This run uses the IHP SG13G2 PDK with a modified .lib file. The gates' delay, capacitance and power values were changed, so the results differ from those of the original IHP SG13G2. The other PDK files (.lef, .gds, wire RC) are unchanged.

==> src/rtl/branch_redirect_unit_if.sv <==
// Signal bundle between the branch redirect unit and the rest of the core.
// There is no valid/ready handshake here: inputs are sampled every posedge, outputs are level signals.
interface branch_redirect_unit_if #(
  parameter int CNT_W = 32
);
  logic             stall_f;
  logic             stall_d;
  logic             stall_e;
  logic             flush_d_ext;
  logic             flush_e_ext;
  logic             pred_taken_f;
  logic [31:0]      pred_target_f;
  logic [2:0]       br_type_e;
  logic             br_taken_e;
  logic [31:0]      br_target_e;

  logic [31:0]      pc_f;
  logic [31:0]      pc_e;
  logic             redirect;
  logic [31:0]      redirect_pc;
  logic             flush_d;
  logic             flush_e;
  logic             mispred_taken;
  logic             mispred_nottaken;
  logic [CNT_W-1:0] branch_cnt;
  logic [CNT_W-1:0] mispred_cnt;

  modport master (
    output stall_f, stall_d, stall_e, flush_d_ext, flush_e_ext,
           pred_taken_f, pred_target_f, br_type_e, br_taken_e, br_target_e,
    input  pc_f, pc_e, redirect, redirect_pc, flush_d, flush_e,
           mispred_taken, mispred_nottaken, branch_cnt, mispred_cnt
  );

  modport slave (
    input  stall_f, stall_d, stall_e, flush_d_ext, flush_e_ext,
           pred_taken_f, pred_target_f, br_type_e, br_taken_e, br_target_e,
    output pc_f, pc_e, redirect, redirect_pc, flush_d, flush_e,
           mispred_taken, mispred_nottaken, branch_cnt, mispred_cnt
  );
endinterface

==> src/rtl/branch_redirect_unit.sv <==
// Fetch PC steering plus F->D->E prediction tracking; checks predictions in EX,
// redirects fetch on mispredict and keeps saturating branch/mispredict counters.
module branch_redirect_unit #(
  parameter logic [31:0] RESET_PC = 32'h0000_0000,
  parameter int          CNT_W    = 32
) (
  input logic                   clk,
  input logic                   rst,
  branch_redirect_unit_if.slave bus
);

  logic [31:0]      r_pc_f;

  logic             r_d_valid;
  logic [31:0]      r_d_pc;
  logic             r_d_pred;
  logic [31:0]      r_d_tgt;

  logic             r_e_valid;
  logic [31:0]      r_e_pc;
  logic             r_e_pred;
  logic [31:0]      r_e_tgt;

  logic [CNT_W-1:0] r_branch_cnt;
  logic [CNT_W-1:0] r_mispred_cnt;

  logic             w_resolve;
  logic             w_is_br;
  logic             w_actual_taken;
  logic             w_mp_taken;
  logic             w_mp_nottaken;
  logic             w_tgt_wrong;
  logic             w_redirect;
  logic [31:0]      w_redirect_pc;
  logic             w_flush_d;
  logic             w_flush_e;
  logic [31:0]      w_pc_f_next;

  // EX resolution is only acted on when E holds a real instruction that is not stalled.
  assign w_resolve      = r_e_valid & ~bus.stall_e;
  assign w_is_br        = |bus.br_type_e;
  assign w_actual_taken = w_is_br & bus.br_taken_e;

  assign w_mp_nottaken  = w_resolve & w_actual_taken & ~r_e_pred;
  assign w_mp_taken     = w_resolve & r_e_pred & ~w_actual_taken;
  assign w_tgt_wrong    = w_resolve & w_actual_taken & r_e_pred
                          & (r_e_tgt != bus.br_target_e);
  assign w_redirect     = w_mp_nottaken | w_mp_taken | w_tgt_wrong;
  assign w_redirect_pc  = w_actual_taken ? bus.br_target_e : (r_e_pc + 32'd4);

  assign w_flush_d      = bus.flush_d_ext | w_redirect;
  assign w_flush_e      = bus.flush_e_ext | w_redirect;

  always_comb begin
    w_pc_f_next = r_pc_f + 32'd4;
    if (w_redirect) begin
      w_pc_f_next = w_redirect_pc;
    end else if (bus.stall_f) begin
      w_pc_f_next = r_pc_f;
    end else if (bus.pred_taken_f) begin
      w_pc_f_next = bus.pred_target_f;
    end
  end

  always_ff @(posedge clk or posedge rst) begin
    if (rst) begin
      r_pc_f <= RESET_PC;
    end else begin
      r_pc_f <= w_pc_f_next;
    end
  end

  // A flushed register keeps its pc/target; only valid and the prediction are cleared.
  always_ff @(posedge clk or posedge rst) begin
    if (rst) begin
      r_d_valid <= 1'b0;
      r_d_pc    <= 32'h0;
      r_d_pred  <= 1'b0;
      r_d_tgt   <= 32'h0;
    end else if (!bus.stall_d) begin
      if (w_flush_d) begin
        r_d_valid <= 1'b0;
        r_d_pred  <= 1'b0;
      end else begin
        r_d_valid <= 1'b1;
        r_d_pc    <= r_pc_f;
        r_d_pred  <= bus.pred_taken_f;
        r_d_tgt   <= bus.pred_target_f;
      end
    end
  end

  always_ff @(posedge clk or posedge rst) begin
    if (rst) begin
      r_e_valid <= 1'b0;
      r_e_pc    <= 32'h0;
      r_e_pred  <= 1'b0;
      r_e_tgt   <= 32'h0;
    end else if (!bus.stall_e) begin
      if (w_flush_e) begin
        r_e_valid <= 1'b0;
        r_e_pred  <= 1'b0;
      end else begin
        r_e_valid <= r_d_valid;
        r_e_pc    <= r_d_pc;
        r_e_pred  <= r_d_pred;
        r_e_tgt   <= r_d_tgt;
      end
    end
  end

  always_ff @(posedge clk or posedge rst) begin
    if (rst) begin
      r_branch_cnt  <= '0;
      r_mispred_cnt <= '0;
    end else if (w_resolve) begin
      if (w_is_br && (r_branch_cnt != '1)) begin
        r_branch_cnt <= r_branch_cnt + CNT_W'(1);
      end
      if (w_redirect && (r_mispred_cnt != '1)) begin
        r_mispred_cnt <= r_mispred_cnt + CNT_W'(1);
      end
    end
  end

  assign bus.pc_f             = r_pc_f;
  assign bus.pc_e             = r_e_pc;
  assign bus.redirect         = w_redirect;
  assign bus.redirect_pc      = w_redirect_pc;
  assign bus.flush_d          = w_flush_d;
  assign bus.flush_e          = w_flush_e;
  assign bus.mispred_taken    = w_mp_taken;
  assign bus.mispred_nottaken = w_mp_nottaken;
  assign bus.branch_cnt       = r_branch_cnt;
  assign bus.mispred_cnt      = r_mispred_cnt;

endmodule

==> src/flat_wrapper.sv <==
// flat-port wrapper written by rule: the top's interface ports become plain ports
module branch_redirect_unit_flat 
#(
  parameter logic [31:0] RESET_PC = 32'h0000_0000,
  parameter int          CNT_W    = 32
)
  (clk, rst, bus_stall_f, bus_stall_d, bus_stall_e, bus_flush_d_ext, bus_flush_e_ext, bus_pred_taken_f, bus_pred_target_f, bus_br_type_e, bus_br_taken_e, bus_br_target_e, bus_pc_f, bus_pc_e, bus_redirect, bus_redirect_pc, bus_flush_d, bus_flush_e, bus_mispred_taken, bus_mispred_nottaken, bus_branch_cnt, bus_mispred_cnt);
  branch_redirect_unit_if #(.CNT_W(CNT_W)) bus_i ();
  input logic clk;
  input logic rst;
  input wire logic [$bits(bus_i.stall_f)-1:0] bus_stall_f;
  input wire logic [$bits(bus_i.stall_d)-1:0] bus_stall_d;
  input wire logic [$bits(bus_i.stall_e)-1:0] bus_stall_e;
  input wire logic [$bits(bus_i.flush_d_ext)-1:0] bus_flush_d_ext;
  input wire logic [$bits(bus_i.flush_e_ext)-1:0] bus_flush_e_ext;
  input wire logic [$bits(bus_i.pred_taken_f)-1:0] bus_pred_taken_f;
  input wire logic [$bits(bus_i.pred_target_f)-1:0] bus_pred_target_f;
  input wire logic [$bits(bus_i.br_type_e)-1:0] bus_br_type_e;
  input wire logic [$bits(bus_i.br_taken_e)-1:0] bus_br_taken_e;
  input wire logic [$bits(bus_i.br_target_e)-1:0] bus_br_target_e;
  output wire logic [$bits(bus_i.pc_f)-1:0] bus_pc_f;
  output wire logic [$bits(bus_i.pc_e)-1:0] bus_pc_e;
  output wire logic [$bits(bus_i.redirect)-1:0] bus_redirect;
  output wire logic [$bits(bus_i.redirect_pc)-1:0] bus_redirect_pc;
  output wire logic [$bits(bus_i.flush_d)-1:0] bus_flush_d;
  output wire logic [$bits(bus_i.flush_e)-1:0] bus_flush_e;
  output wire logic [$bits(bus_i.mispred_taken)-1:0] bus_mispred_taken;
  output wire logic [$bits(bus_i.mispred_nottaken)-1:0] bus_mispred_nottaken;
  output wire logic [$bits(bus_i.branch_cnt)-1:0] bus_branch_cnt;
  output wire logic [$bits(bus_i.mispred_cnt)-1:0] bus_mispred_cnt;
  assign bus_i.stall_f = bus_stall_f;
  assign bus_i.stall_d = bus_stall_d;
  assign bus_i.stall_e = bus_stall_e;
  assign bus_i.flush_d_ext = bus_flush_d_ext;
  assign bus_i.flush_e_ext = bus_flush_e_ext;
  assign bus_i.pred_taken_f = bus_pred_taken_f;
  assign bus_i.pred_target_f = bus_pred_target_f;
  assign bus_i.br_type_e = bus_br_type_e;
  assign bus_i.br_taken_e = bus_br_taken_e;
  assign bus_i.br_target_e = bus_br_target_e;
  assign bus_pc_f = bus_i.pc_f;
  assign bus_pc_e = bus_i.pc_e;
  assign bus_redirect = bus_i.redirect;
  assign bus_redirect_pc = bus_i.redirect_pc;
  assign bus_flush_d = bus_i.flush_d;
  assign bus_flush_e = bus_i.flush_e;
  assign bus_mispred_taken = bus_i.mispred_taken;
  assign bus_mispred_nottaken = bus_i.mispred_nottaken;
  assign bus_branch_cnt = bus_i.branch_cnt;
  assign bus_mispred_cnt = bus_i.mispred_cnt;
  branch_redirect_unit #(.RESET_PC(RESET_PC), .CNT_W(CNT_W)) u_core (.clk(clk), .rst(rst), .bus(bus_i));
endmodule
==> config.mk <==
export PLATFORM = ihp-sg13g2
export DESIGN_NAME = branch_redirect_unit_flat
export DESIGN_NICKNAME = d
export VERILOG_FILES = /design/src/rtl/branch_redirect_unit_if.sv /design/src/rtl/branch_redirect_unit.sv /design/src/flat_wrapper.sv
export SDC_FILE = /design/constraint.sdc
export NUM_CORES = 1
export LEC_CHECK = 0
export BUFFER_PORTS_ARGS = -buffer_cell sg13g2_buf_1
export CORE_MARGIN = 18
export CORE_UTILIZATION = 55
export DETAILED_ROUTE_END_ITERATION = 8
export LIB_FILES = /design/modified/sg13g2_stdcell_typ_1p20V_25C.lib
export PLACE_DENSITY = 0.85
export SYNTH_ARGS = -nofsm -noshare
export SYNTH_HDL_FRONTEND = slang
export SYNTH_SLANG_ARGS = --single-unit
==> constraint.sdc <==
create_clock -name clk -period 7.97 [get_ports clk]
set_input_delay 1.594 -clock clk [delete_from_list [all_inputs] [get_ports clk]]
set_output_delay 1.594 -clock clk [all_outputs]
set_load 0.1 [all_outputs]
==> ihp-sg13g2_excerpts/config.mk <==
# Excerpt of ihp-sg13g2/config.mk
# A value set with ?= is a default, which the design's own settings replace.
export DONT_USE_CELLS += \
sg13g2_lgcp_1 \
sg13g2_sighold \
sg13g2_slgcp_1 \
sg13g2_dfrbp_2
export CORE_MARGIN ?= 17.5
export PLACE_DENSITY ?= 0.65
export MIN_ROUTING_LAYER    ?= Metal2
export MAX_ROUTING_LAYER    ?= Metal5
==> ihp-sg13g2_excerpts/tech.lef <==
# Excerpt of ihp-sg13g2/lef/sg13g2_tech.lef
LAYER Metal2
  TYPE ROUTING ;
  DIRECTION VERTICAL ;
  PITCH 0.48 ;
  WIDTH 0.20 ;
END Metal2
LAYER Metal3
  TYPE ROUTING ;
  DIRECTION HORIZONTAL ;
  PITCH 0.42 ;
  WIDTH 0.20 ;
END Metal3
LAYER Metal4
  TYPE ROUTING ;
  DIRECTION VERTICAL ;
  PITCH 0.48 ;
  WIDTH 0.20 ;
END Metal4
LAYER Metal5
  TYPE ROUTING ;
  DIRECTION HORIZONTAL ;
  PITCH 0.42 ;
  WIDTH 0.20 ;
END Metal5
# Excerpt of ihp-sg13g2/lef/sg13g2_stdcell.lef
SITE CoreSite
  CLASS CORE ;
  SIZE 0.48 BY 3.78 ;
END CoreSite
==> ihp-sg13g2_excerpts/setRC.tcl <==
# Excerpt of ihp-sg13g2/setRC.tcl
# kohm/um and pF/um, for estimates until the routed wires are extracted.
set_layer_rc -layer Metal2 -resistance 2.53519E-03 -capacitance 1.69121E-04
set_layer_rc -layer Metal3 -resistance 1.54329E-03 -capacitance 1.82832E-04
set_layer_rc -layer Metal4 -resistance 6.31424E-04 -capacitance 1.66454E-04
set_layer_rc -layer Metal5 -resistance 6.84051E-04 -capacitance 8.57431E-05
set_wire_rc -signal -resistance 2.07259E-03 -capacitance 1.73072E-04
set_wire_rc -clock -resistance 2.48603E-03 -capacitance 1.44812E-04
==> ihp-sg13g2_excerpts/modified/cells.lib <==
/* modified .lib (not the original values) */
/* An excerpt, not the whole library; the values are the modified ones that the flow read. It holds,
   for a selection of cell families, the type with the most total area after synthesis of run 1. It
   also covers part of the worst setup path after synthesis of run 1. Some of that path's arcs have
   their delay table, with only the index points near the path's slews and loads. The other tables
   are samples, cut to their first index points. Other cells, attributes and tables are omitted. */
/* /design/modified/sg13g2_stdcell_typ_1p20V_25C.lib (modified) */
library (sg13g2_stdcell_typ_1p20V_25C) {
  delay_model : table_lookup;
  capacitive_load_unit (1,pf);
  leakage_power_unit : "1pW";
  time_unit : "1ns";
  voltage_unit : "1V";
  nom_voltage : 1.2;
  power_lut_template (POWER_7x7ds1) {
    variable_1 : input_transition_time;
    variable_2 : total_output_net_capacitance;
  }
  lu_table_template (TIMING_DELAY_7x7ds1) {
    variable_1 : input_net_transition;
    variable_2 : total_output_net_capacitance;
  }
  power_lut_template (passive_POWER_7x1ds1) {
    variable_1 : input_transition_time;
  }
  cell (sg13g2_a21oi_1) {
    area : 9.072;
    cell_leakage_power : 136.228;
    pin (Y) {
      direction : "output";
      function : "!((A1*A2)+B1)";
      timing () {
        related_pin : "A1";
        timing_sense : negative_unate;
        timing_type : combinational;
        cell_rise (TIMING_DELAY_7x7ds1) {
          index_1 ("0.0186, 0.0966");
          index_2 ("0.001, 0.0234, 0.039");
          values ( \
            "0.0619215, 0.235888, 0.354732", \
            "0.0958951, 0.278734, 0.398137" \
          );
        }
      }
    }
    pin (A1) {
      direction : "input";
      capacitance : 0.00217002;
      rise_capacitance : 0.00214986;
      fall_capacitance : 0.00219018;
    }
    pin (A2) {
      direction : "input";
      capacitance : 0.00219563;
      rise_capacitance : 0.00222899;
      fall_capacitance : 0.00216228;
    }
    pin (B1) {
      direction : "input";
      capacitance : 0.00207237;
      rise_capacitance : 0.00212314;
      fall_capacitance : 0.00202161;
    }
  }
  cell (sg13g2_and2_1) {
    area : 9.072;
    cell_leakage_power : 187.15;
    pin (X) {
      direction : "output";
      function : "(A*B)";
      timing () {
        related_pin : "A";
        timing_sense : positive_unate;
        timing_type : combinational;
        cell_rise (TIMING_DELAY_7x7ds1) {
          index_1 ("0.0186, 0.0966");
          index_2 ("0.001, 0.0234, 0.039");
          values ( \
            "0.0702754, 0.143187, 0.189512", \
            "0.104396, 0.17834, 0.224584" \
          );
        }
      }
    }
    pin (A) {
      direction : "input";
      capacitance : 0.00188149;
      rise_capacitance : 0.00188283;
      fall_capacitance : 0.00188015;
    }
    pin (B) {
      direction : "input";
      capacitance : 0.00187673;
      rise_capacitance : 0.00191623;
      fall_capacitance : 0.00183723;
    }
  }
  cell (sg13g2_buf_1) {
    area : 7.2576;
    cell_leakage_power : 108.111;
    pin (X) {
      direction : "output";
      function : "A";
    }
    pin (A) {
      direction : "input";
      capacitance : 0.00199178;
      rise_capacitance : 0.0020176;
      fall_capacitance : 0.00196596;
    }
  }
  cell (sg13g2_buf_2) {
    area : 9.072;
    pin (X) {
      direction : "output";
      function : "A";
      timing () {
        related_pin : "A";
        timing_sense : positive_unate;
        timing_type : combinational;
        cell_rise (TIMING_DELAY_7x7ds1) {
          index_1 ("0.0966, 0.174, 0.3294");
          index_2 ("0.001, 0.0468, 0.078");
          values ( \
            "0.113145, 0.199315, 0.252212", \
            "0.142457, 0.230419, 0.283398", \
            "0.184878, 0.277958, 0.330073" \
          );
        }
        cell_fall (TIMING_DELAY_7x7ds1) {
          index_1 ("0.0186, 0.0966");
          index_2 ("0.001, 0.0468");
          values ( \
            "0.0738677, 0.148307", \
            "0.117768, 0.19378" \
          );
        }
      }
    }
    pin (A) {
      direction : "input";
      capacitance : 0.00230495;
      rise_capacitance : 0.00234344;
      fall_capacitance : 0.00226646;
    }
  }
  cell (sg13g2_dfrbpq_1) {
    area : 48.9888;
    cell_leakage_power : 684.091;
    pin (Q) {
      direction : "output";
      function : "IQ";
      timing () {
        related_pin : "CLK";
        timing_sense : non_unate;
        timing_type : rising_edge;
        cell_rise (TIMING_DELAY_7x7ds1) {
          index_1 ("0.0186, 0.0966, 0.174");
          index_2 ("0.001, 0.0234");
          values ( \
            "0.165691, 0.234849", \
            "0.205516, 0.275284", \
            "0.232725, 0.302365" \
          );
        }
      }
    }
    pin (CLK) {
      direction : "input";
      capacitance : 0.00290816;
      rise_capacitance : 0.00311782;
      fall_capacitance : 0.00266357;
      internal_power () {
        rise_power (passive_POWER_7x1ds1) {
          index_1 ("0.0186, 0.0966");
          values ( \
            "0.00530246, 0.00511704" \
          );
        }
      }
    }
    pin (D) {
      direction : "input";
      capacitance : 0.0014906;
      rise_capacitance : 0.00148001;
      fall_capacitance : 0.00150121;
    }
    pin (RESET_B) {
      direction : "input";
      capacitance : 0.00534099;
      rise_capacitance : 0.00535142;
      fall_capacitance : 0.0053323;
    }
    ff (IQ,IQN) {
      clear : "RESET_B'";
      clocked_on : "CLK";
      next_state : "D";
    }
  }
  cell (sg13g2_inv_1) {
    area : 5.4432;
    cell_leakage_power : 83.1642;
    pin (Y) {
      direction : "output";
      function : "!(A)";
      timing () {
        related_pin : "A";
        timing_sense : negative_unate;
        timing_type : combinational;
        cell_rise (TIMING_DELAY_7x7ds1) {
          index_1 ("0.0186, 0.0966");
          index_2 ("0.001, 0.0234");
          values ( \
            "0.0220042, 0.0908397", \
            "0.0426217, 0.136296" \
          );
        }
      }
    }
    pin (A) {
      direction : "input";
      capacitance : 0.00212191;
      rise_capacitance : 0.00216021;
      fall_capacitance : 0.00208363;
    }
  }
  cell (sg13g2_mux2_1) {
    area : 18.144;
    cell_leakage_power : 394.142;
    pin (X) {
      direction : "output";
      function : "(!S*A0)+(S*A1)";
      timing () {
        related_pin : "A0";
        timing_sense : positive_unate;
        timing_type : combinational;
        cell_rise (TIMING_DELAY_7x7ds1) {
          index_1 ("0.0186, 0.0966");
          index_2 ("0.001, 0.0234, 0.039");
          values ( \
            "0.099536, 0.188509, 0.244435", \
            "0.144279, 0.233672, 0.289719" \
          );
        }
      }
      internal_power () {
        related_pin : "S";
        rise_power (POWER_7x7ds1) {
          index_1 ("0.0186, 0.0966");
          index_2 ("0.001, 0.0234");
          values ( \
            "0.00481069, 0.00501241", \
            "0.00476228, 0.00495377" \
          );
        }
      }
    }
    pin (A0) {
      direction : "input";
      capacitance : 0.00205761;
      rise_capacitance : 0.00208903;
      fall_capacitance : 0.00202618;
    }
    pin (A1) {
      direction : "input";
      capacitance : 0.00213461;
      rise_capacitance : 0.00216591;
      fall_capacitance : 0.00210332;
    }
    pin (S) {
      direction : "input";
      capacitance : 0.00373723;
      rise_capacitance : 0.00377148;
      fall_capacitance : 0.00370298;
    }
  }
  cell (sg13g2_nand2_1) {
    area : 7.2576;
    pin (Y) {
      direction : "output";
      function : "!(A*B)";
      timing () {
        related_pin : "B";
        timing_sense : negative_unate;
        timing_type : combinational;
        cell_fall (TIMING_DELAY_7x7ds1) {
          index_1 ("0.0186, 0.0966");
          index_2 ("0.001, 0.0234");
          values ( \
            "0.0532926, 0.194826", \
            "0.0907355, 0.250891" \
          );
        }
      }
    }
    pin (A) {
      direction : "input";
      capacitance : 0.00245304;
      rise_capacitance : 0.00248849;
      fall_capacitance : 0.00241759;
    }
    pin (B) {
      direction : "input";
      capacitance : 0.0025314;
      rise_capacitance : 0.00263163;
      fall_capacitance : 0.00243117;
    }
  }
  cell (sg13g2_nand2b_1) {
    area : 9.072;
    pin (Y) {
      direction : "output";
      function : "!(!A_N*B)";
      timing () {
        related_pin : "B";
        timing_sense : negative_unate;
        timing_type : combinational;
        cell_rise (TIMING_DELAY_7x7ds1) {
          index_1 ("0.0186, 0.0966");
          index_2 ("0.0648, 0.108");
          values ( \
            "0.312355, 0.494415", \
            "0.380249, 0.562321" \
          );
        }
      }
    }
    pin (A_N) {
      direction : "input";
      capacitance : 0.00190585;
      rise_capacitance : 0.00193129;
      fall_capacitance : 0.00188042;
    }
    pin (B) {
      direction : "input";
      capacitance : 0.00257156;
      rise_capacitance : 0.00267215;
      fall_capacitance : 0.00247098;
    }
  }
  cell (sg13g2_nand3b_1) {
    area : 12.7008;
    pin (Y) {
      direction : "output";
      function : "!(!A_N*B*C)";
      timing () {
        related_pin : "A_N";
        timing_sense : positive_unate;
        timing_type : combinational;
        cell_fall (TIMING_DELAY_7x7ds1) {
          index_1 ("0.0186, 0.0966");
          index_2 ("0.001, 0.0234");
          values ( \
            "0.115745, 0.325367", \
            "0.163718, 0.373368" \
          );
        }
      }
    }
    pin (A_N) {
      direction : "input";
      capacitance : 0.00188918;
      rise_capacitance : 0.00191464;
      fall_capacitance : 0.0018637;
    }
    pin (B) {
      direction : "input";
      capacitance : 0.00252713;
      rise_capacitance : 0.00261697;
      fall_capacitance : 0.00243727;
    }
    pin (C) {
      direction : "input";
      capacitance : 0.00254136;
      rise_capacitance : 0.00264448;
      fall_capacitance : 0.00243825;
    }
  }
  cell (sg13g2_nand4_1) {
    area : 10.8864;
    cell_leakage_power : 137.358;
    pin (Y) {
      direction : "output";
      function : "!(A*B*C*D)";
    }
    pin (A) {
      direction : "input";
      capacitance : 0.00244038;
      rise_capacitance : 0.0024671;
      fall_capacitance : 0.00241364;
    }
    pin (B) {
      direction : "input";
      capacitance : 0.00255879;
      rise_capacitance : 0.00264093;
      fall_capacitance : 0.00247664;
    }
    pin (C) {
      direction : "input";
      capacitance : 0.00257471;
      rise_capacitance : 0.00266766;
      fall_capacitance : 0.00248176;
    }
    pin (D) {
      direction : "input";
      capacitance : 0.00254944;
      rise_capacitance : 0.00265308;
      fall_capacitance : 0.00244581;
    }
  }
  cell (sg13g2_nor2_1) {
    area : 7.2576;
    cell_leakage_power : 105.313;
    pin (Y) {
      direction : "output";
      function : "!(A+B)";
    }
    pin (A) {
      direction : "input";
      capacitance : 0.00264539;
      rise_capacitance : 0.0026206;
      fall_capacitance : 0.00267019;
    }
    pin (B) {
      direction : "input";
      capacitance : 0.00253958;
      rise_capacitance : 0.00260371;
      fall_capacitance : 0.00247545;
    }
  }
  cell (sg13g2_nor3_1) {
    area : 9.072;
    pin (Y) {
      direction : "output";
      function : "!(A+B+C)";
      timing () {
        related_pin : "C";
        timing_sense : negative_unate;
        timing_type : combinational;
        cell_rise (TIMING_DELAY_7x7ds1) {
          index_1 ("0.0186, 0.0966, 0.174");
          index_2 ("0.0648, 0.108, 0.18");
          values ( \
            "0.797319, 1.28406, 2.09593", \
            "0.836757, 1.32537, 2.13611", \
            "0.875764, 1.36327, 2.17565" \
          );
        }
      }
    }
    pin (A) {
      direction : "input";
      capacitance : 0.00261955;
      rise_capacitance : 0.00258401;
      fall_capacitance : 0.00265508;
    }
    pin (B) {
      direction : "input";
      capacitance : 0.00262937;
      rise_capacitance : 0.00262101;
      fall_capacitance : 0.00263774;
    }
    pin (C) {
      direction : "input";
      capacitance : 0.00252192;
      rise_capacitance : 0.00258928;
      fall_capacitance : 0.00245457;
    }
  }
  cell (sg13g2_o21ai_1) {
    area : 9.072;
    cell_leakage_power : 150.702;
    pin (Y) {
      direction : "output";
      function : "!((A1+A2)*B1)";
      timing () {
        related_pin : "A1";
        timing_sense : negative_unate;
        timing_type : combinational;
        cell_rise (TIMING_DELAY_7x7ds1) {
          index_1 ("0.0186, 0.0966, 0.174");
          index_2 ("0.001, 0.0234, 0.039");
          values ( \
            "0.10561, 0.353331, 0.522955", \
            "0.15065, 0.404531, 0.574602", \
            "0.179937, 0.448349, 0.619042" \
          );
        }
      }
    }
    pin (A1) {
      direction : "input";
      capacitance : 0.0023938;
      rise_capacitance : 0.00245957;
      fall_capacitance : 0.00232803;
    }
    pin (A2) {
      direction : "input";
      capacitance : 0.00237183;
      rise_capacitance : 0.00250455;
      fall_capacitance : 0.0022391;
    }
    pin (B1) {
      direction : "input";
      capacitance : 0.00227884;
      rise_capacitance : 0.00234273;
      fall_capacitance : 0.00221494;
    }
  }
  cell (sg13g2_or4_1) {
    area : 14.5152;
    cell_leakage_power : 110.457;
    pin (X) {
      direction : "output";
      function : "(A+B+C+D)";
      timing () {
        related_pin : "A";
        timing_sense : positive_unate;
        timing_type : combinational;
        cell_rise (TIMING_DELAY_7x7ds1) {
          index_1 ("0.0186, 0.0966, 0.174");
          index_2 ("0.001, 0.0234, 0.039");
          values ( \
            "0.117537, 0.238712, 0.315594", \
            "0.192496, 0.313405, 0.390313", \
            "0.244294, 0.367352, 0.44398" \
          );
        }
      }
    }
    pin (A) {
      direction : "input";
      capacitance : 0.00238082;
      rise_capacitance : 0.00239294;
      fall_capacitance : 0.00236871;
    }
    pin (B) {
      direction : "input";
      capacitance : 0.00229738;
      rise_capacitance : 0.00232967;
      fall_capacitance : 0.0022651;
    }
    pin (C) {
      direction : "input";
      capacitance : 0.00226724;
      rise_capacitance : 0.00231414;
      fall_capacitance : 0.00222035;
    }
    pin (D) {
      direction : "input";
      capacitance : 0.00219171;
      rise_capacitance : 0.00228764;
      fall_capacitance : 0.00209577;
    }
  }
  cell (sg13g2_xnor2_1) {
    area : 14.5152;
    cell_leakage_power : 278.517;
    pin (Y) {
      direction : "output";
      function : "!(A^B)";
      timing () {
        related_pin : "A";
        timing_sense : non_unate;
        timing_type : combinational;
        cell_rise (TIMING_DELAY_7x7ds1) {
          index_1 ("0.0186, 0.0966");
          index_2 ("0.001, 0.0234, 0.039");
          values ( \
            "0.0864898, 0.2964, 0.439392", \
            "0.130281, 0.347547, 0.491118" \
          );
        }
      }
      internal_power () {
        related_pin : "B";
        rise_power (POWER_7x7ds1) {
          index_1 ("0.0186, 0.0966, 0.174");
          index_2 ("0.001, 0.0234, 0.039");
          values ( \
            "0.00548872, 0.0054659, 0.00534138", \
            "0.00525605, 0.00536483, 0.0053384", \
            "0.0052599, 0.00537445, 0.00533651" \
          );
        }
      }
    }
    pin (A) {
      direction : "input";
      capacitance : 0.00466609;
      rise_capacitance : 0.00469363;
      fall_capacitance : 0.00463854;
    }
    pin (B) {
      direction : "input";
      capacitance : 0.0042233;
      rise_capacitance : 0.00424098;
      fall_capacitance : 0.00420562;
    }
  }
}
(results with the modified .lib)
; ---- Use of the excerpt's cells after synthesis of run 1
[synth_cell_usage]
columns = cell, count, total_area_um2
row1 = dfrbpq_1, 228, 11169.4
row2 = mux2_1, 169, 3066.3
row3 = xnor2_1, 105, 1524.1
row4 = nand4_1, 55, 598.8
row5 = nor2_1, 65, 471.7
row6 = o21ai_1, 47, 426.4
row7 = a21oi_1, 45, 408.2
row8 = nand2_1, 51, 370.1
row9 = buf_1, 44, 319.3
row10 = buf_2, 34, 308.4
row11 = nor3_1, 29, 263.1
row12 = inv_1, 34, 185.1
row13 = and2_1, 19, 172.4
row14 = nand3b_1, 8, 101.6
row15 = nand2b_1, 11, 99.8
row16 = or4_1, 5, 72.6
row17 = other types (18), 157, 1900.7
row18 = all cells, 1106, 21458.1

; ---- Worst setup path after synthesis of run 1, arc by arc
; Ideal clock, no wire load.
[synth_launch]
path_type = input to output
port_arrival_ns = 1.5940
[synth_path_arcs]
columns = cell, arc, edges, input_slew_ns, output_load_pF, cell_delay_ns
row1 = buf_2, A to X, fall to fall, 0.0000, 0.0137, 0.0840
row2 = nand3b_1, A_N to Y, fall to fall, 0.0407, 0.0047, 0.1639
row3 = nor3_1, C to Y, fall to rise, 0.1053, 0.1026, 1.2682
row4 = nor4_1, A to Y, rise to fall, 1.6480, 0.0043, 0.3403
row5 = nand3_1, B to Y, fall to rise, 0.3087, 0.0023, 0.1475
row6 = buf_2, A to X, rise to rise, 0.1174, 0.0115, 0.1410
row7 = nand2_1, B to Y, rise to fall, 0.0475, 0.0023, 0.0756
row8 = buf_2, A to X, fall to fall, 0.0658, 0.0274, 0.1439
row9 = buf_2, A to X, fall to fall, 0.0664, 0.0314, 0.1509
row10 = nand2b_1, B to Y, fall to rise, 0.0733, 0.1000, 0.5084
[synth_path_end]
t_arrival_ns = 4.6176
t_required_ns = 6.3760
setup_slack_ns = 1.7584

(results with the modified .lib)
==> results.ini, run 1 <==
[status]
status=completed

[final_layout]
layout_common_cells=buf_1 (347), dfrbpq_1 (228), mux2_1 (169), xnor2_1 (105), nor2_1 (65)
fill_cells=1803
finish.cell_count_without_fillers=1408
syn_to_final_growth_pct=15.9
layout_commonest_cell=buf_1
antennaDiodeCount=0
layout.nets=1482
drive_gt1_frac=0.0384

[detailed_routing]
remaining_drc_errors=0
via_per_inst=6.70
drt_iter0_drc=716
vias=9435
drtAntennaViolNets=0
finalWirelength_um=47800
firstDrtPassIters=5
wl_per_cell_um=33.9

[logic_synthesis]
yosysTopAreaCell=dfrbpq_1
synth_top_area_share=0.521
ys.flop_type=dfrbpq_1
synth_nets=1182
seq_area_frac_synth=0.521
yosysUniqueCellTypes=34
syn_area_per_cell_sq_um=19.4
ys_seq_elements=228
synth_area_leaders=dfrbpq_1 (52%), mux2_1 (14%), xnor2_1 (7.1%)
postSynthCellCount=1106
ys_warn_count=1
netlist_area_sq_mm=0.0215

[grt]
grt_pass1_wl_um=71800
grt_pass1_vias=9547
grt.overflow.total=0
track_usage=0.114
antenna_found_initial=0
grt_max_degree=9

[timing]
finalHoldViolCount=0
fanout_violations=0
fmax_mhz=182
setup_viol=0
period_minus_slack_ps=5500
post-route-period-util=0.690
fin_tns_setup_ps=0
clock_skew_ps=19.3
tightest_slew_ps=623
slew_headroom=0.752
layout_setup_ws_ps=2470
holdWs_ps=338
drv_slew=0
rsz0062_at_grt=no

[min_path]
hold_path_depth=1
holdCritPathClass=reg2reg
whs_endpoint=u_core.bus.mispred_cnt[23]
worstHoldStart=u_core.bus.mispred_cnt[23]

[place]
place.gp.congestion=0.568
dp_cells=1366
numPortBuffers=240
place_hpwl_um=38500
place_ws_ps=2480

[clocking]
cts_tree=done
root_buffer=buf_8
clock_latency_ps=360
clk_pin_slew_worst_paths_ps=30
cts_setup_buffers=0
post_cts_resized=0
clock-sinks=228
holdBufCountCts=0
numCtsBuffers=38
htree_levels=3
clockBufferDepth=3

[power]
peakVddDrop_mv=2.06
power.density_mw_per_mm2=110
p_leak_uw=0.983

[worst_setup_path]
cp_data_arrival_time_ps=3910
rrSetupSlack_ps=4770
cpMaxStageDelayCell=buf_1
crit_path_start_kind=primary input
crit_chain=buf_1 > nor3_2 > nand2b_1 > buf_1 > buf_1 > buf_1 > buf_1 > nor2_1 > a21oi_1 > buf_1
reg2reg_depth=10
slowest_delay_ps=490
crit_fanout=8
crit_top_cell=buf_1
required_ps=6380
cp-end-kind=output port
regToRegStartpoint=u_core.r_e_valid
worstReg2RegEnd=u_core.r_e_tgt[20]
crit_type=in2out

[floorplanning]
dieArea_sq_mm=0.0545
taps=0
rows=52
placeableCoreArea_sq_mm=0.0388
floorplan.initialDensity=0.553
die_h_um=234
io_pins=241
fp.dieW_um=234

[flow_run]
maxCapViolCount=0

[layer usage]
| layer | part of all wire | up-vias | global-route usage | routed length (um) |
|---|---|---|---|---|
| Metal1 | - | 4660 | - | - |
| Metal4 | 0.046 | 2 | 0.00264 | 2200 |
| Metal3 | 0.45 | 341 | 0.179 | 21500 |
| Metal2 | 0.50 | 4432 | 0.285 | 24100 |
| Metal5 | 0.000021 | - | 0 | 1 |
[kinds of logic after synthesis]
kind of cell | synth area share
xor+xnor | 0.0791
compound gates | 0.0546
simple gates | 0.156
buf+inv | 0.0467
mux | 0.143
flops | 0.521
[worst max-delay path by stage]
stage / end / cells past startpoint / slack, ps / from
2_1_floorplan: bus_flush_d / 10 / 1760 / bus_stall_e
3_3_place_gp: bus_flush_e / 7 / 2580 / bus_stall_e
3_5_place_dp: bus_flush_e / 9 / 2480 / bus_br_target_e[15]
4_1_cts: bus_flush_e / 9 / 2470 / bus_br_target_e[15]
5_1_grt: bus_flush_e / 9 / 2230 / bus_br_target_e[15]
6_report: bus_redirect_pc[29] / 10 / 2470 / bus_br_type_e[0]
[where the power goes]
group	internal [uW]	switching (uW)	total (uW)
sequential	883	138	1020
combinational	159	747	907
clock	484	328	812
total	1530	1210	2740
[cell type report]
type | count | area (sq um) | share of cell area
Timing Repair Buffer | 347 | 2520 | 0.101
Sequential cell | 228 | 11200 | 0.449
Clock buffer | 42 | 1710 | 0.0687
Multi-Input combinational cell | 757 | 9290 | 0.373
Inverter | 34 | 185 | 0.00744
[sequential cells by signal (all words and copies together), names as in the netlist]
name,flops
u_core.r_e_tgt,32
u_core.r_e_pred,1
u_core.bus.mispred_cnt,32
u_core.r_d_tgt,32
u_core.r_d_pred,1
u_core.r_e_valid,1
u_core.bus.pc_f,32
u_core.r_d_valid,1
u_core.bus.pc_e,32
u_core.r_d_pc,32
u_core.bus.branch_cnt,32
[through the flow]
stage	power, uW	area (sq um)	utilization
finish	2740	24900	0.641
global route	2860	24900	0.641
CTS	2750	24900	0.641
detailed placement	1940	23200	0.597
global placement	1920	23200	0.597
floorplan	1750	21500	-
[worst max-delay path, delay by kind of cell]
kind	cells	cell delay (ps)
AND/OR/NAND/NOR	3	470
buffers and inverters	6	1600
AO/OA/AOI/OAI	1	230
[cells in the mapped netlist, drive strengths merged (12+ instances only)]
cell type,count
nand3,48
inv,34
dfrbpq,228
buf,87
nor4,15
nand2,51
nor2,66
xor2,12
mux2,169
and2,19
o21ai,47
nand4,55
a22oi,21
a21oi,46
xnor2,105
nor3,33
No activity file was read; power rests on OpenSTA's default activity.
==> run 2, diff against run 1 <==
clock period = 5.5 ns   (was 7.97 ns; I/O delays follow)
(results with the modified .lib)
==> run 2 against run 1 <==
Against the previous run:
- first-iteration DRC count is 5.3% lower
- total power is 46% higher
- clock power is 47% higher
- cell area hardly changed
- sequential power is 46% higher
- largest cell class unchanged
- highest routed layer unchanged
==> results.ini, run 2 (synthesized netlist as in run 1, its figures left out) <==
[status]
status=completed

[power]
p_leak_uw=0.984  ; +0.16%
switchingPower_uw=1780  ; +47%
power.density_mw_per_mm2=161  ; +46%
seq_power_share=0.373  ; about the same
p_clk_frac=0.297  ; about the same
p_comb_frac=0.330  ; about the same
p_sw_frac=0.446  ; +0.00340
peakVddDrop_mv=3.59  ; +74%
fin_total_pwr_uw=4000  ; +46%
p_int_uw=2210  ; +45%

[clocking]
holdBufCountCts=0  ; unchanged
numCtsBuffers=38  ; unchanged
cts_setup_buffers=0  ; unchanged
post_cts_resized=0  ; unchanged
cts_tree=done
clk_pin_slew_worst_paths_ps=30  ; about the same
root_buffer=buf_8
clockBufferDepth=3  ; unchanged
clock-sinks=228  ; unchanged
htree_levels=3  ; unchanged
clock_latency_ps=350  ; about the same

[detailed_routing]
firstDrtPassIters=5  ; unchanged
wl_per_cell_um=34.4  ; +1.2%
drt_iter0_drc=678  ; -5.3%
via_per_inst=6.68  ; -0.36%
finalWirelength_um=48300  ; +1.1%
remaining_drc_errors=0  ; unchanged
drtAntennaViolNets=0  ; unchanged
vias=9388  ; -0.50%

[grt]
grt_pass1_vias=9617  ; +0.73%
grt.overflow.total=0  ; unchanged
antenna_found_initial=0  ; unchanged
grt_pass1_wl_um=72900  ; +1.6%
track_usage=0.115  ; +0.00141
grt_max_degree=9  ; unchanged

[final_layout]
syn_to_final_growth_pct=15.9  ; about the same
layout_common_cells=buf_1 (343), dfrbpq_1 (228), mux2_1 (169), xnor2_1 (105), nor2_1 (65)
layout.nets=1480  ; -0.13%
layout_commonest_cell=buf_1
drive_gt1_frac=0.0405  ; +0.00219
antennaDiodeCount=0  ; unchanged

[worst_setup_path]
crit_fanout=8  ; unchanged
cp-end-kind=output port
crit_path_start_kind=primary input
crit_type=in2out
cp_data_arrival_time_ps=3670  ; -240 ps
required_ps=4400  ; -1980 ps

[timing]
clock_skew_ps=10.9  ; -8.34 ps
holdWs_ps=333  ; -5.11 ps
tightest_slew_ps=917  ; +294 ps
drv_slew=0  ; unchanged
fin_tns_setup_ps=0  ; unchanged
rsz0062_at_grt=no
fmax_mhz=209
slew_headroom=0.634  ; -0.117
setup_viol=0  ; unchanged
fanout_violations=0  ; unchanged
finalHoldViolCount=0  ; unchanged
post-route-period-util=0.868
period_minus_slack_ps=4770

[place]
numPortBuffers=240  ; unchanged
place.gp.congestion=0.567  ; -0.11%
place_hpwl_um=38300  ; -0.33%

[floorplanning]
taps=0  ; unchanged
fp.dieW_um=234  ; unchanged
rows=52  ; unchanged
placeableCoreArea_sq_mm=0.0388  ; unchanged
io_pins=241  ; unchanged
floorplan.initialDensity=0.553  ; unchanged
die_h_um=234  ; unchanged
dieArea_sq_mm=0.0545  ; unchanged

[min_path]
holdCritPathClass=reg2reg

[flow_run]
maxCapViolCount=0  ; unchanged

-- run 2: cell types whose count changed in the layout (fill, tap and decap cells not counted) --
cell,change
inv_2,+1
buf_1,-4
inv_1,-1
buf_2,+2
-- run 2: cell type report --
type / instances / area, sq um
fill: 1791 / 13900
sequential: 228 / 11200
multi-input combinational: 757 / 9290
timing repair buffer: 345 / 2510
clock buffer: 42 / 1710
inverter: 34 / 187
-- run 2: worst max-delay path: stages --
cell and delay, ps:
buf_1 90, xnor2_1 310, nand4_1 410, nor4_1 360
nand3_1 390, nand2_1 460, nand2b_1 170, buf_1 390
-- run 2: worst paths after layout --
| check | start | to | slack [ps] | cells past startpoint |
|---|---|---|---|---|
| min in group asynchronous | rst | u_core.bus.pc_e[4] | 1260 | 3 |
| min reg2reg | u_core.bus.mispred_cnt[23] | u_core.bus.mispred_cnt[23] | 330 | 1 |
| min | u_core.bus.mispred_cnt[23] | u_core.bus.mispred_cnt[23] | 330 | 1 |
| max reg2reg | u_core.r_e_tgt[23] | u_core.bus.pc_f[12] | 2090 | 9 |
| max in group asynchronous | rst | u_core.r_d_tgt[19] | 3040 | 6 |
| max | bus_br_target_e[23] | bus_flush_e | 730 | 8 |
-- run 2: routing by layer --
| metal | up-vias | routed length, um | GRT usage |
|---|---|---|---|
| Metal1 | 4660 | - | - |
| Metal2 | 4377 | 24700 | 0.288 |
| Metal3 | 343 | 21500 | 0.182 |
| Metal4 | 8 | 2070 | 0.00312 |
| Metal5 | - | 38 | 0 |
-- run 2: through the flow --
stage | worst slack [ps] | util | cells | area, sq um
finish | 725 | 0.641 | 1406 | 24900
global route | 401 | 0.641 | 1406 | 24900
CTS | 687 | 0.641 | 1406 | 24900
detailed placement | 702 | 0.597 | 1364 | 23200
global placement | 903 | 0.597 | 1364 | 23200
floorplan | 276 | - | 1106 | 21500
-- run 2: power by group through the flow --
stage	sequential [uW]	clock, uW	combinational (uW)
6_report	1490	1190	1320
2_1_floorplan	1970	0	551
4_1_cts	1490	1190	1330
3_5_place_dp	1490	0	1320
5_1_grt	1520	1250	1390
3_3_place_gp	1470	0	1300
